--- config.mk ---
export PLATFORM = ihp-sg13g2
export DESIGN_NAME = hex_cmd_parser
export DESIGN_NICKNAME = d
export VERILOG_FILES = /design/src/rtl/hex_cmd_parser.sv
export SDC_FILE = /design/constraint.sdc
export NUM_CORES = 1
export LEC_CHECK = 0
export BUFFER_PORTS_ARGS = -buffer_cell sg13g2_buf_2
export CAP_MARGIN = 20
export CORE_UTILIZATION = 45
export DETAILED_ROUTE_END_ITERATION = 6
export PLACE_DENSITY = 0.7
export SLEW_MARGIN = 15
export SYNTH_ARGS = -nofsm -noshare
export SYNTH_HDL_FRONTEND = slang
export SYNTH_SLANG_ARGS = --single-unit
--- constraint.sdc ---
create_clock -name clk -period 3.9 [get_ports clk]
set_clock_uncertainty 0.15 [all_clocks]
set_input_delay 0.39 -clock clk [delete_from_list [all_inputs] [get_ports clk]]
set_output_delay 0.39 -clock clk [all_outputs]
set_load 0.02 [all_outputs]
--- src/rtl/hex_cmd_parser.sv ---
// ASCII "AAAA*BBBB<CR>" command parser driving a Booth multiplier's operands and start/done.
// Optional byte echo on tx_* is built only when HEX_PARSER_ECHO_EN is defined.
module hex_cmd_parser #(
  parameter int CALC_CYCLES = 16
) (
  input  logic        clk,
  input  logic        rst,
  input  logic [7:0]  rx_data,
  input  logic        rx_valid,
  output logic [15:0] M,
  output logic [15:0] Q,
  output logic        start,
  output logic        busy,
  output logic        done,
  output logic        err,
  output logic [7:0]  tx_data,
  output logic        tx_valid
);

  localparam logic [2:0] S_IDLE  = 3'd0;
  localparam logic [2:0] S_OPA   = 3'd1;
  localparam logic [2:0] S_OPB   = 3'd2;
  localparam logic [2:0] S_CALC  = 3'd3;
  localparam logic [2:0] S_FLUSH = 3'd4;

  localparam int            CW       = $clog2(CALC_CYCLES + 1);
  localparam logic [CW-1:0] CNT_LOAD = CW'(CALC_CYCLES);
  localparam logic [CW-1:0] CNT_ONE  = CW'(1);

  localparam logic [7:0] CH_CR   = 8'h0D;
  localparam logic [7:0] CH_SP   = 8'h20;
  localparam logic [7:0] CH_STAR = 8'h2A;

  logic [2:0]    state_q, state_d;
  logic [15:0]   acc_q, acc_d;
  logic [15:0]   a_q, a_d;
  logic [15:0]   m_q, m_d;
  logic [15:0]   q_q, q_d;
  logic [2:0]    dig_q, dig_d;
  logic [CW-1:0] cnt_q, cnt_d;
  logic          start_q, start_d;
  logic          busy_q, busy_d;
  logic          done_q, done_d;
  logic          err_q, err_d;

  logic       is_hex;
  logic [3:0] nib;

  // Letters A-F and a-f share the low nibble 1..6, so +9 gives 10..15.
  always_comb begin
    is_hex = 1'b1;
    nib    = 4'h0;
    if (rx_data >= 8'h30 && rx_data <= 8'h39) begin
      nib = rx_data[3:0];
    end else if ((rx_data >= 8'h41 && rx_data <= 8'h46) ||
                 (rx_data >= 8'h61 && rx_data <= 8'h66)) begin
      nib = rx_data[3:0] + 4'd9;
    end else begin
      is_hex = 1'b0;
    end
  end

  always_comb begin
    state_d = state_q;
    acc_d   = acc_q;
    a_d     = a_q;
    m_d     = m_q;
    q_d     = q_q;
    dig_d   = dig_q;
    cnt_d   = cnt_q;
    busy_d  = busy_q;
    start_d = 1'b0;
    done_d  = 1'b0;
    err_d   = 1'b0;
    case (state_q)
      S_IDLE: begin
        if (rx_valid) begin
          if (is_hex) begin
            state_d = S_OPA;
            acc_d   = {12'h000, nib};
            dig_d   = 3'd1;
          end else if (rx_data != CH_CR && rx_data != CH_SP) begin
            err_d   = 1'b1;
            state_d = S_FLUSH;
          end
        end
      end
      S_OPA, S_OPB: begin
        if (rx_valid && rx_data != CH_SP) begin
          if (is_hex && dig_q != 3'd4) begin
            acc_d = {acc_q[11:0], nib};
            dig_d = dig_q + 3'd1;
          end else if (state_q == S_OPA && rx_data == CH_STAR) begin
            a_d     = acc_q;
            acc_d   = 16'h0000;
            dig_d   = 3'd0;
            state_d = S_OPB;
          end else if (state_q == S_OPB && rx_data == CH_CR && dig_q != 3'd0) begin
            m_d     = a_q;
            q_d     = acc_q;
            start_d = 1'b1;
            busy_d  = 1'b1;
            cnt_d   = CNT_LOAD;
            state_d = S_CALC;
          end else begin
            // A malformed CR already terminates the line, so there is nothing left to flush.
            err_d   = 1'b1;
            state_d = (rx_data == CH_CR) ? S_IDLE : S_FLUSH;
          end
        end
      end
      S_CALC: begin
        if (cnt_q != '0) begin
          cnt_d  = cnt_q - CNT_ONE;
          done_d = (cnt_q == CNT_ONE);
        end else begin
          busy_d  = 1'b0;
          state_d = S_IDLE;
        end
      end
      S_FLUSH: begin
        if (rx_valid && rx_data == CH_CR) state_d = S_IDLE;
      end
      default: state_d = S_IDLE;
    endcase
  end

  always_ff @(posedge clk or posedge rst) begin
    if (rst) begin
      state_q <= S_IDLE;
      acc_q   <= 16'h0000;
      a_q     <= 16'h0000;
      m_q     <= 16'h0000;
      q_q     <= 16'h0000;
      dig_q   <= 3'd0;
      cnt_q   <= '0;
      start_q <= 1'b0;
      busy_q  <= 1'b0;
      done_q  <= 1'b0;
      err_q   <= 1'b0;
    end else begin
      state_q <= state_d;
      acc_q   <= acc_d;
      a_q     <= a_d;
      m_q     <= m_d;
      q_q     <= q_d;
      dig_q   <= dig_d;
      cnt_q   <= cnt_d;
      start_q <= start_d;
      busy_q  <= busy_d;
      done_q  <= done_d;
      err_q   <= err_d;
    end
  end

  assign M     = m_q;
  assign Q     = q_q;
  assign start = start_q;
  assign busy  = busy_q;
  assign done  = done_q;
  assign err   = err_q;

`ifdef HEX_PARSER_ECHO_EN
  logic [7:0] tx_data_q, tx_data_d;
  logic       tx_valid_q, tx_valid_d;

  // Every byte seen outside CALC is echoed, including ones that trigger or follow an error.
  always_comb begin
    tx_valid_d = rx_valid && (state_q != S_CALC);
    tx_data_d  = tx_valid_d ? rx_data : tx_data_q;
  end

  always_ff @(posedge clk or posedge rst) begin
    if (rst) begin
      tx_data_q  <= 8'h00;
      tx_valid_q <= 1'b0;
    end else begin
      tx_data_q  <= tx_data_d;
      tx_valid_q <= tx_valid_d;
    end
  end

  assign tx_data  = tx_data_q;
  assign tx_valid = tx_valid_q;
`else
  assign tx_data  = 8'h00;
  assign tx_valid = 1'b0;
`endif

endmodule

--- ihp-sg13g2_excerpts/config.mk ---
# Some lines of ihp-sg13g2/config.mk
# A value set with ?= is a default, which the design's own settings replace.
export DONT_USE_CELLS += \
sg13g2_lgcp_1 \
sg13g2_sighold \
sg13g2_slgcp_1 \
sg13g2_dfrbp_2
export IO_PLACER_V ?= Metal2
export IO_PLACER_H ?= Metal3
export CORE_MARGIN ?= 17.5
export PLACE_DENSITY ?= 0.65
export MIN_ROUTING_LAYER    ?= Metal2
export MAX_ROUTING_LAYER    ?= Metal5
--- ihp-sg13g2_excerpts/tech.lef ---
# Some lines of ihp-sg13g2/lef/sg13g2_tech.lef
LAYER Metal2
  TYPE ROUTING ;
  DIRECTION VERTICAL ;
  PITCH 0.48 ;
  WIDTH 0.20 ;
END Metal2
LAYER Metal3
  TYPE ROUTING ;
  DIRECTION HORIZONTAL ;
  PITCH 0.42 ;
  WIDTH 0.20 ;
END Metal3
LAYER Metal4
  TYPE ROUTING ;
  DIRECTION VERTICAL ;
  PITCH 0.48 ;
  WIDTH 0.20 ;
END Metal4
LAYER Metal5
  TYPE ROUTING ;
  DIRECTION HORIZONTAL ;
  PITCH 0.42 ;
  WIDTH 0.20 ;
END Metal5
# Some lines of ihp-sg13g2/lef/sg13g2_stdcell.lef
SITE CoreSite
  CLASS CORE ;
  SIZE 0.48 BY 3.78 ;
END CoreSite
--- ihp-sg13g2_excerpts/setRC.tcl ---
# Some lines of ihp-sg13g2/setRC.tcl
# kohm/um and pF/um, for estimates until the routed wires are extracted.
set_layer_rc -layer Metal2 -resistance 2.53519E-03 -capacitance 1.69121E-04
set_layer_rc -layer Metal3 -resistance 1.54329E-03 -capacitance 1.82832E-04
set_layer_rc -layer Metal4 -resistance 6.31424E-04 -capacitance 1.66454E-04
set_layer_rc -layer Metal5 -resistance 6.84051E-04 -capacitance 8.57431E-05
set_wire_rc -signal -resistance 2.07259E-03 -capacitance 1.73072E-04
set_wire_rc -clock -resistance 2.48603E-03 -capacitance 1.44812E-04
--- ihp-sg13g2_excerpts/cells.lib ---
/* An excerpt, not the whole library; the values are those that the flow read. It holds, for a
   selection of cell families, the type with the most total area after synthesis. It also covers
   part of the worst setup path after layout. Some of that path's arcs have their delay table, in
   full. Where several tables fit an arc's edges, the slowest sets its delay; tables that set no
   delay on this path are left out. Further tables are examples, with their first few index points
   only. Other cells, attributes and tables are omitted. */
/* ihp-sg13g2/lib/sg13g2_stdcell_typ_1p20V_25C.lib */
library (sg13g2_stdcell_typ_1p20V_25C) {
  delay_model : table_lookup;
  capacitive_load_unit (1,pf);
  leakage_power_unit : "1pW";
  time_unit : "1ns";
  voltage_unit : "1V";
  nom_temperature : 25;
  nom_voltage : 1.2;
  operating_conditions (sg13g2_stdcell_typ_1p20V_25C) {
    process : 1;
    temperature : 25;
    voltage : 1.2;
  }
  lu_table_template (TIMING_DELAY_7x7ds1) {
    variable_1 : input_net_transition;
    variable_2 : total_output_net_capacitance;
  }
  power_lut_template (passive_POWER_7x1ds1) {
    variable_1 : input_transition_time;
  }
  cell (sg13g2_a221oi_1) {
    area : 14.5152;
    pin (Y) {
      direction : "output";
      function : "!((A1*A2)+(B1*B2)+C1)";
      timing () {
        related_pin : "B1";
        timing_sense : negative_unate;
        timing_type : combinational;
        when : "(A1 * !A2 * B2 * !C1)";
        cell_rise (TIMING_DELAY_7x7ds1) {
          index_1 ("0.0186, 0.0966, 0.174, 0.3294, 0.6408, 1.263, 2.5074");
          index_2 ("0.001, 0.0234, 0.039, 0.0648, 0.108, 0.18, 0.3");
          values ( \
            "0.0954356, 0.296232, 0.433787, 0.660945, 1.04095, 1.67418, 2.72955", \
            "0.122105, 0.32595, 0.464102, 0.691878, 1.0722, 1.70558, 2.76193", \
            "0.141586, 0.351917, 0.490416, 0.718543, 1.0994, 1.73289, 2.78956", \
            "0.169938, 0.40228, 0.54362, 0.772564, 1.15366, 1.78748, 2.84372", \
            "0.207464, 0.48954, 0.64349, 0.881386, 1.26593, 1.90095, 2.95675", \
            "0.254606, 0.618826, 0.801697, 1.06937, 1.4767, 2.12261, 3.17955", \
            "0.323366, 0.80188, 1.03714, 1.36095, 1.83484, 2.5348, 3.6255" \
          );
        }
      }
    }
    pin (A1) {
      direction : "input";
      capacitance : 0.00296655;
    }
    pin (A2) {
      direction : "input";
      capacitance : 0.00300247;
    }
    pin (B1) {
      direction : "input";
      capacitance : 0.00292453;
    }
    pin (B2) {
      direction : "input";
      capacitance : 0.00302059;
    }
    pin (C1) {
      direction : "input";
      capacitance : 0.0028559;
    }
  }
  cell (sg13g2_buf_2) {
    area : 9.072;
    pin (X) {
      direction : "output";
      function : "A";
      timing () {
        related_pin : "A";
        timing_sense : positive_unate;
        timing_type : combinational;
        cell_rise (TIMING_DELAY_7x7ds1) {
          index_1 ("0.0186, 0.0966, 0.174, 0.3294, 0.6408, 1.263, 2.5074");
          index_2 ("0.001, 0.0468, 0.078, 0.1296, 0.216, 0.36, 0.6");
          values ( \
            "0.0560683, 0.126202, 0.169967, 0.241918, 0.362315, 0.562233, 0.895548", \
            "0.0935084, 0.164723, 0.20844, 0.280341, 0.400506, 0.601202, 0.934418", \
            "0.117733, 0.190429, 0.234213, 0.306203, 0.42641, 0.626761, 0.960431", \
            "0.152792, 0.229717, 0.272788, 0.344359, 0.46425, 0.664215, 0.997503", \
            "0.200937, 0.287749, 0.330368, 0.401223, 0.520785, 0.719891, 1.05289", \
            "0.26609, 0.368462, 0.411913, 0.48229, 0.601108, 0.800279, 1.13212", \
            "0.354724, 0.48041, 0.528316, 0.600564, 0.719995, 0.917843, 1.24889" \
          );
        }
      }
    }
    pin (A) {
      direction : "input";
      capacitance : 0.00261926;
    }
  }
  cell (sg13g2_dfrbpq_1) {
    area : 48.9888;
    cell_leakage_power : 510.516;
    pin (Q) {
      direction : "output";
      function : "IQ";
    }
    pin (CLK) {
      direction : "input";
      capacitance : 0.00276968;
      internal_power () {
        rise_power (passive_POWER_7x1ds1) {
          index_1 ("0.0186, 0.0966, 0.174");
          values ( \
            "0.0110468, 0.0106605, 0.0106869" \
          );
        }
      }
    }
    pin (D) {
      direction : "input";
      capacitance : 0.00141962;
    }
    pin (RESET_B) {
      direction : "input";
      capacitance : 0.00508666;
    }
    ff (IQ,IQN) {
      clear : "RESET_B'";
      clocked_on : "CLK";
      next_state : "D";
    }
  }
  cell (sg13g2_mux2_1) {
    area : 18.144;
    cell_leakage_power : 246.339;
    pin (X) {
      direction : "output";
      function : "(!S*A0)+(S*A1)";
    }
    pin (A0) {
      direction : "input";
      capacitance : 0.00278055;
    }
    pin (A1) {
      direction : "input";
      capacitance : 0.00288461;
    }
    pin (S) {
      direction : "input";
      capacitance : 0.00505031;
    }
  }
  cell (sg13g2_o21ai_1) {
    area : 9.072;
    cell_leakage_power : 126.64;
    pin (Y) {
      direction : "output";
      function : "!((A1+A2)*B1)";
    }
    pin (A1) {
      direction : "input";
      capacitance : 0.00337155;
    }
    pin (A2) {
      direction : "input";
      capacitance : 0.0033406;
    }
    pin (B1) {
      direction : "input";
      capacitance : 0.00320963;
    }
  }
}
# Word level (Yosys, flattened, before mapping)
# Index checks and enable logic that the tools add are counted.
# op_classes
n_addsub	3
order_cmp	6
eq_ne	21
mux	54
bitwise_logic	2
n_reduce_logical	23
# ops
cell	count
$mux 16	5
$mux 3	15
$pmux 16 s2	1
$mux 5	5
$mux 1	21
$ne 2x2->1 const B	9
$reduce_and 6->1	3
$ge 8x7->1 const B	2
$le 8x7->1 const B	2
$pmux 3 s4	1
$logic_and 1x1->1	10
$pmux 5 s2	1
$reduce_and 5->1	2
$ne 3x3->1 const B	3
$eq 8x4->1 const B	1
$eq 8x6->1 const B	1
$ge 8x6->1 const B	1
$le 8x6->1 const B	1
$mux 4	2
$ne 8x4->1 const B	1
$ne 8x6->1 const B	1
$eq 3x2->1 const B	2
$pmux 3 s2	1
$eq 5x1->1 const B	1
14 further kinds	17
# totals
register_bits	79
in_bits	11
output_inout_bits	45
wordCells	120

# Depth between registers and ports, before layout
# depth
ltp_word	9
depth_mapped	9
mapped_depth_nobuf	6

# Worst setup path after synthesis
# Ideal clock, no wire load.
# synth_path
path_type	input port to flip-flop
from	input rx_data[1]
to	register acc_q[10]
setup_ns	0.122
arrival_ns	1.518
t_required_ns	3.628
slack_ns	2.110
stages	8
path_buffers	3
cell_sequence	buf_8 > or2_2 > a221oi_1 > a22oi_1 > buf_4 > nor2_2 > buf_8 > mux2_1
# synth_via
elab_chain_cells	9
word_cells_on_any_way	24
cone_classes	order compare (6); eq/ne (5); mux (5); reduce/logical (8)
# synth_rtl
element	line_no	rtl
start, declared	8	input logic [7:0] rx_data,
$ge 8x7->1 (tied with other cells)	55	end else if ((rx_data >= 8'h41 && rx_data <= 8'h46) ||
$logic_and 1x1->1, on equally long branches	55, 56	
$logic_or 1x1->1	55	
$mux 1	55	
$mux 1	53	if (rx_data >= 8'h30 && rx_data <= 8'h39) begin
$logic_and 1x1->1	90	if (is_hex && dig_q != 3'd4) begin
$mux 16	90	
$mux 16	89	if (rx_valid && rx_data != CH_SP) begin
$pmux 16 s2	75	case (state_q)
end signal, assigned	131	acc_q <= 16'h0000;
end signal, assigned	143	acc_q <= acc_d;
end, declared	35	logic [15:0] acc_q, acc_d;
# Several ways; a longest one is shown, not always the timed one. The select of a mux whose other input is x is not followed.
# A chain may end at the register's enable or synchronous reset.

# Worst setup path in the final report
# layout_path
from	input rx_data[3]
to	register acc_q[12]
# The elaborated chain is that of the path after synthesis.

# Cells and area after synthesis, for the excerpt's cell types
# synth_cell_usage
cell_type	count	area_um2
dfrbpq_1	79	3870.1
mux2_1	58	1052.4
o21ai_1	23	208.7
buf_2	4	36.3
a221oi_1	2	29.0
other types (28)	156	1547.4
total	322	6743.9

# Worst setup path after layout, arc by arc
# Loads are pin plus wire capacitance. Wire resistance can move a delay away from a plain table lookup.
# layout_launch
path_type	input port to flip-flop
port_arrival_ns	0.3900
# layout_arcs
cell_type	pins	edge_in_out	wire_delay_in_ns	in_slew_ns	output_load_pF	arc_delay_ns
buf_2	A -> X	rise -> rise	0.0000	0.0001	0.0161	0.0702
buf_1	A -> X	rise -> rise	0.0001	0.0424	0.0311	0.1470
nor4_2	C -> Y	rise -> fall	0.0002	0.1324	0.0068	0.0741
nand3b_1	A_N -> Y	fall -> fall	0.0000	0.0516	0.0075	0.1296
a221oi_1	B1 -> Y	fall -> rise	0.0001	0.0888	0.0302	0.3825
a22oi_1	B2 -> Y	rise -> fall	0.0004	0.4267	0.0294	0.3230
nor2_2	B -> Y	fall -> rise	0.0002	0.2567	0.0404	0.2452
buf_1	A -> X	rise -> rise	0.0008	0.2105	0.0486	0.2481
mux2_2	S -> X	rise -> fall	0.0008	0.2031	0.0032	0.2242
# layout_capture
arrival_ns	2.2365
t_required_ns	3.9640
slack_ns	1.7276

==> results.md <==
* Max_slew headroom at about 83%
* Max-fanout violation count at 1
* Leakage power at 498 nW
* # hold bufs at CTS at 0
* Failing checks: max-fanout violations
* Final hold violations at 0
* Drt via density at 6.25
* DRC viols at 0
* Share of layout cells above drive strength 1 at 18.3%
* Synthesis-to-layout area growth at 10.8%
* Most frequent cells in the layout: dfrbpq_1 (79), mux2_1 (58), buf_2 (46)
* Slowest-stage cell, CP: a221oi_1
* Yosys Warn Count at 1
* Antenna viol nets, final at 0
* Largest area contributor in the netlist: dfrbpq_1
* CP arrival at 2.24 ns
* Gpl congestion at ~0.50
* Worst Path Max Fanout at 8
* XOR/XNOR share of the synthesized area at 0.215%
* Min cycle time layout at 2.17 ns
* Die Y at around 160 um
* Fmax at 460 MHz
* RSZ-0062 raised after global routing: no
* Total power at about 0.0018 W
* Simple-gate portion of the synthesized area at 12.9%
* Syn Std Cell Area at 6740 um2
* PnR worst setup slack at 1.73 ns
* Place WS at 1.42 ns
* CTS Buf Count at 17
* Number of diodes at 0
* Gr usage total at 5.77%
* Die area at between 20000 and 25000 um2
* Complex-gate fraction of the synthesized area at 7.13%
* Reg2reg setup slack at 2.04 ns
* Fin. max-slew vios at 0
* Port-buffer cells at 46
* Peak VDD IR at ~3 mV
* CP Class: input port to flip-flop
* Critical path depth at 9
* Status: complete, but fails checks
* Most used cell, CP: buf_1
* First-pass GRT wire length at 16300 um
* CTS Root Cell: buf_4
* Least-Margin Pin Slew at 0.427 ns
* Clk buf depth at 2
* Post-DR wirelength/cell at 25.8 um
* Setup TNS at 0 ns
* Combinational family with the most area after synthesis: multiplexers
* GRT overflow at 0
* Top-area cell type share of the netlist area at 57.4%
* Synthesized area per cell at 20.9 um2
* DRT iter0 DRCs at 89
* Fin nets at roughly 410
* Cells after synthesis at 322
* Clock latency on the worst-skew pair at 0.33 ns
* Starting Density at 45.7%
* TritonCTS Sinks at 79
* Synth unique cells at 33
* IO Pins at 56
* H-tree lvl count at 4
* Via count at between 2000 and 2500
* Vias in the first global route at 2601
* Wl on Metal2 at 5580 um
* Crit-path max cell delay at 0.38 ns
* FF+latch count, synth at 79
* Routed WL at 10100 um
* Req. time, crit path at 3.96 ns
* TritonRoute pass-1 iters at 4
* Core area at 14700 um2
* FF-to-FF path depth at 7
* Final setup violation count at 0
* N_taps at 0
* Largest net degree at the start of global routing at 17
* CTS tree: built
* Post-synthesis mux area share at between 10% and 20%
* Die Span X at around 160 um
* Metal4 routed WL at 135 um
* Worst R2R End: acc_q[12]
* Critical-path cell list: buf_2 > buf_1 > nor4_2 > nand3b_1 > a221oi_1 > a22oi_1 > nor2_2 > buf_1 > mux2_2
* Metal3 wire length at roughly 4400 um
* Final Cycle Share at 55.7%
* Utilization after layout at 50.7%
* Sequential area share after synthesis at roughly 57%
* Max-Cap Viols at 0
* Reg2Reg Launch Point: state_q[1]
* Hold Startpoint: rx_valid
* Postcts setup bufs at 0
* Startpoint types: input port
* HP Class: input port to flip-flop
* Top post-synthesis cells by area: dfrbpq_1 (57%), mux2_1 (16%), o21ai_1 (3.1%), and2_1 (2.7%), buf_8 (2.4%)
* Cts repair resizes at 0
* Most common cell after layout, fill and taps aside: dfrbpq_1
* Family with the most delay on the worst path: compound AO/OA/AOI/OAI gates
* Pwr dens at 239 nW/um2
* Worst setup EP type: flip-flop
* Num rows at 32
* Hpwl dp at 7910 um
* CP startpoint: rx_data[3]
* Worst Setup EP: acc_q[12]
* Clock Pin Slew Worst Setup and Hold Paths at approximately 0.030 ns
* Bufs and invs on worst path at 3
* Initial antenna violation count at 0
worst register-to-register path, stage by stage, from the launching register on:
cell,delay (ns)
dfrbpq_1,0.24
nor2b_1,0.14
and2_1,0.12
a21oi_1,0.15
a22oi_1,0.23
nor2_2,0.25
buf_1,0.25
mux2_2,0.22
power breakdown:
group / switching [W] / total [W] / internal [W]
logic: 0.0000793 / 0.000140 / 0.0000606
clock network: 0.000190 / 0.000499 / 0.000309
registers: 0.0000203 / 0.00114 / 0.00112
total: 0.000289 / 0.00178 / 0.00149
Yosys cell counts (all sizes together):
| master | number |
|---|---|
| a21o | 6 |
| a21oi | 10 |
| a221oi | 2 |
| a22oi | 7 |
| and2 | 20 |
| and3 | 2 |
| and4 | 2 |
| buf | 25 |
| dfrbpq | 79 |
| inv | 10 |
| mux2 | 62 |
| nand2 | 19 |
| nand2b | 2 |
| nand3 | 6 |
| nand3b | 2 |
| nand4 | 2 |
| nor2 | 15 |
| nor2b | 5 |
| nor3 | 13 |
| nor4 | 2 |
| o21ai | 23 |
| or2 | 5 |
| or3 | 1 |
| tielo | 1 |
| xnor2 | 1 |
kinds of logic (layout without fill, tap and decap cells):
group                  count (synthesis)  in the layout
flip-flops                            79             79
AO/OA/AOI/OAI                         48             48
XOR/XNOR                               1              1
buffers and inverters                 35             98
AND/OR/NAND/NOR                       96             96
other                                  1              9
multiplexers                          62             62
registers in the layout (all words and copies together), names as in the netlist:
name     cells
done         1
dig_q        3
Q           16
state_q      3
err          1
busy         1
acc_q       16
M           16
a_q         16
start        1
cnt_q        5
per-layer routing:
metal	up-vias	track usage, %	share of wire, %
Metal5	-	0	0
Metal4	0	0	1.3
Metal3	33	9.01	44
Metal2	1106	14.7	55
Metal1	1316	-	-
metrics by stage:
step | instances | instance area (um2) | hold slack, ns
floorplan | 330 | 6800 | 0.130
global placement | 375 | 7080 | 0.129
detailed placement | 375 | 7080 | 0.134
CTS | 393 | 7470 | 0.116
global route | 393 | 7470 | 0.114
finish | 393 | 7470 | 0.131
how the worst min path moves through the flow:
stage,endpoint,slack [ns],cells past startpoint
2_1_floorplan,cnt_q[2],0.13,2
3_3_place_gp,Q[2],0.13,2
3_5_place_dp,Q[2],0.13,2
4_1_cts,start,0.12,3
5_1_grt,start,0.11,3
6_report,start,0.13,3
cell type report:
type | instances | area (um2)
repair buffers | 70 | 591
clock inverters | 1 | 5.44
fillers | 816 | 7270
clock buffers | 17 | 392
multi-input cells | 207 | 2490
flip-flops and latches | 79 | 3870
inverters | 10 | 54.4
tie cells | 9 | 65.3
Power figures use the tool's default switching activity.
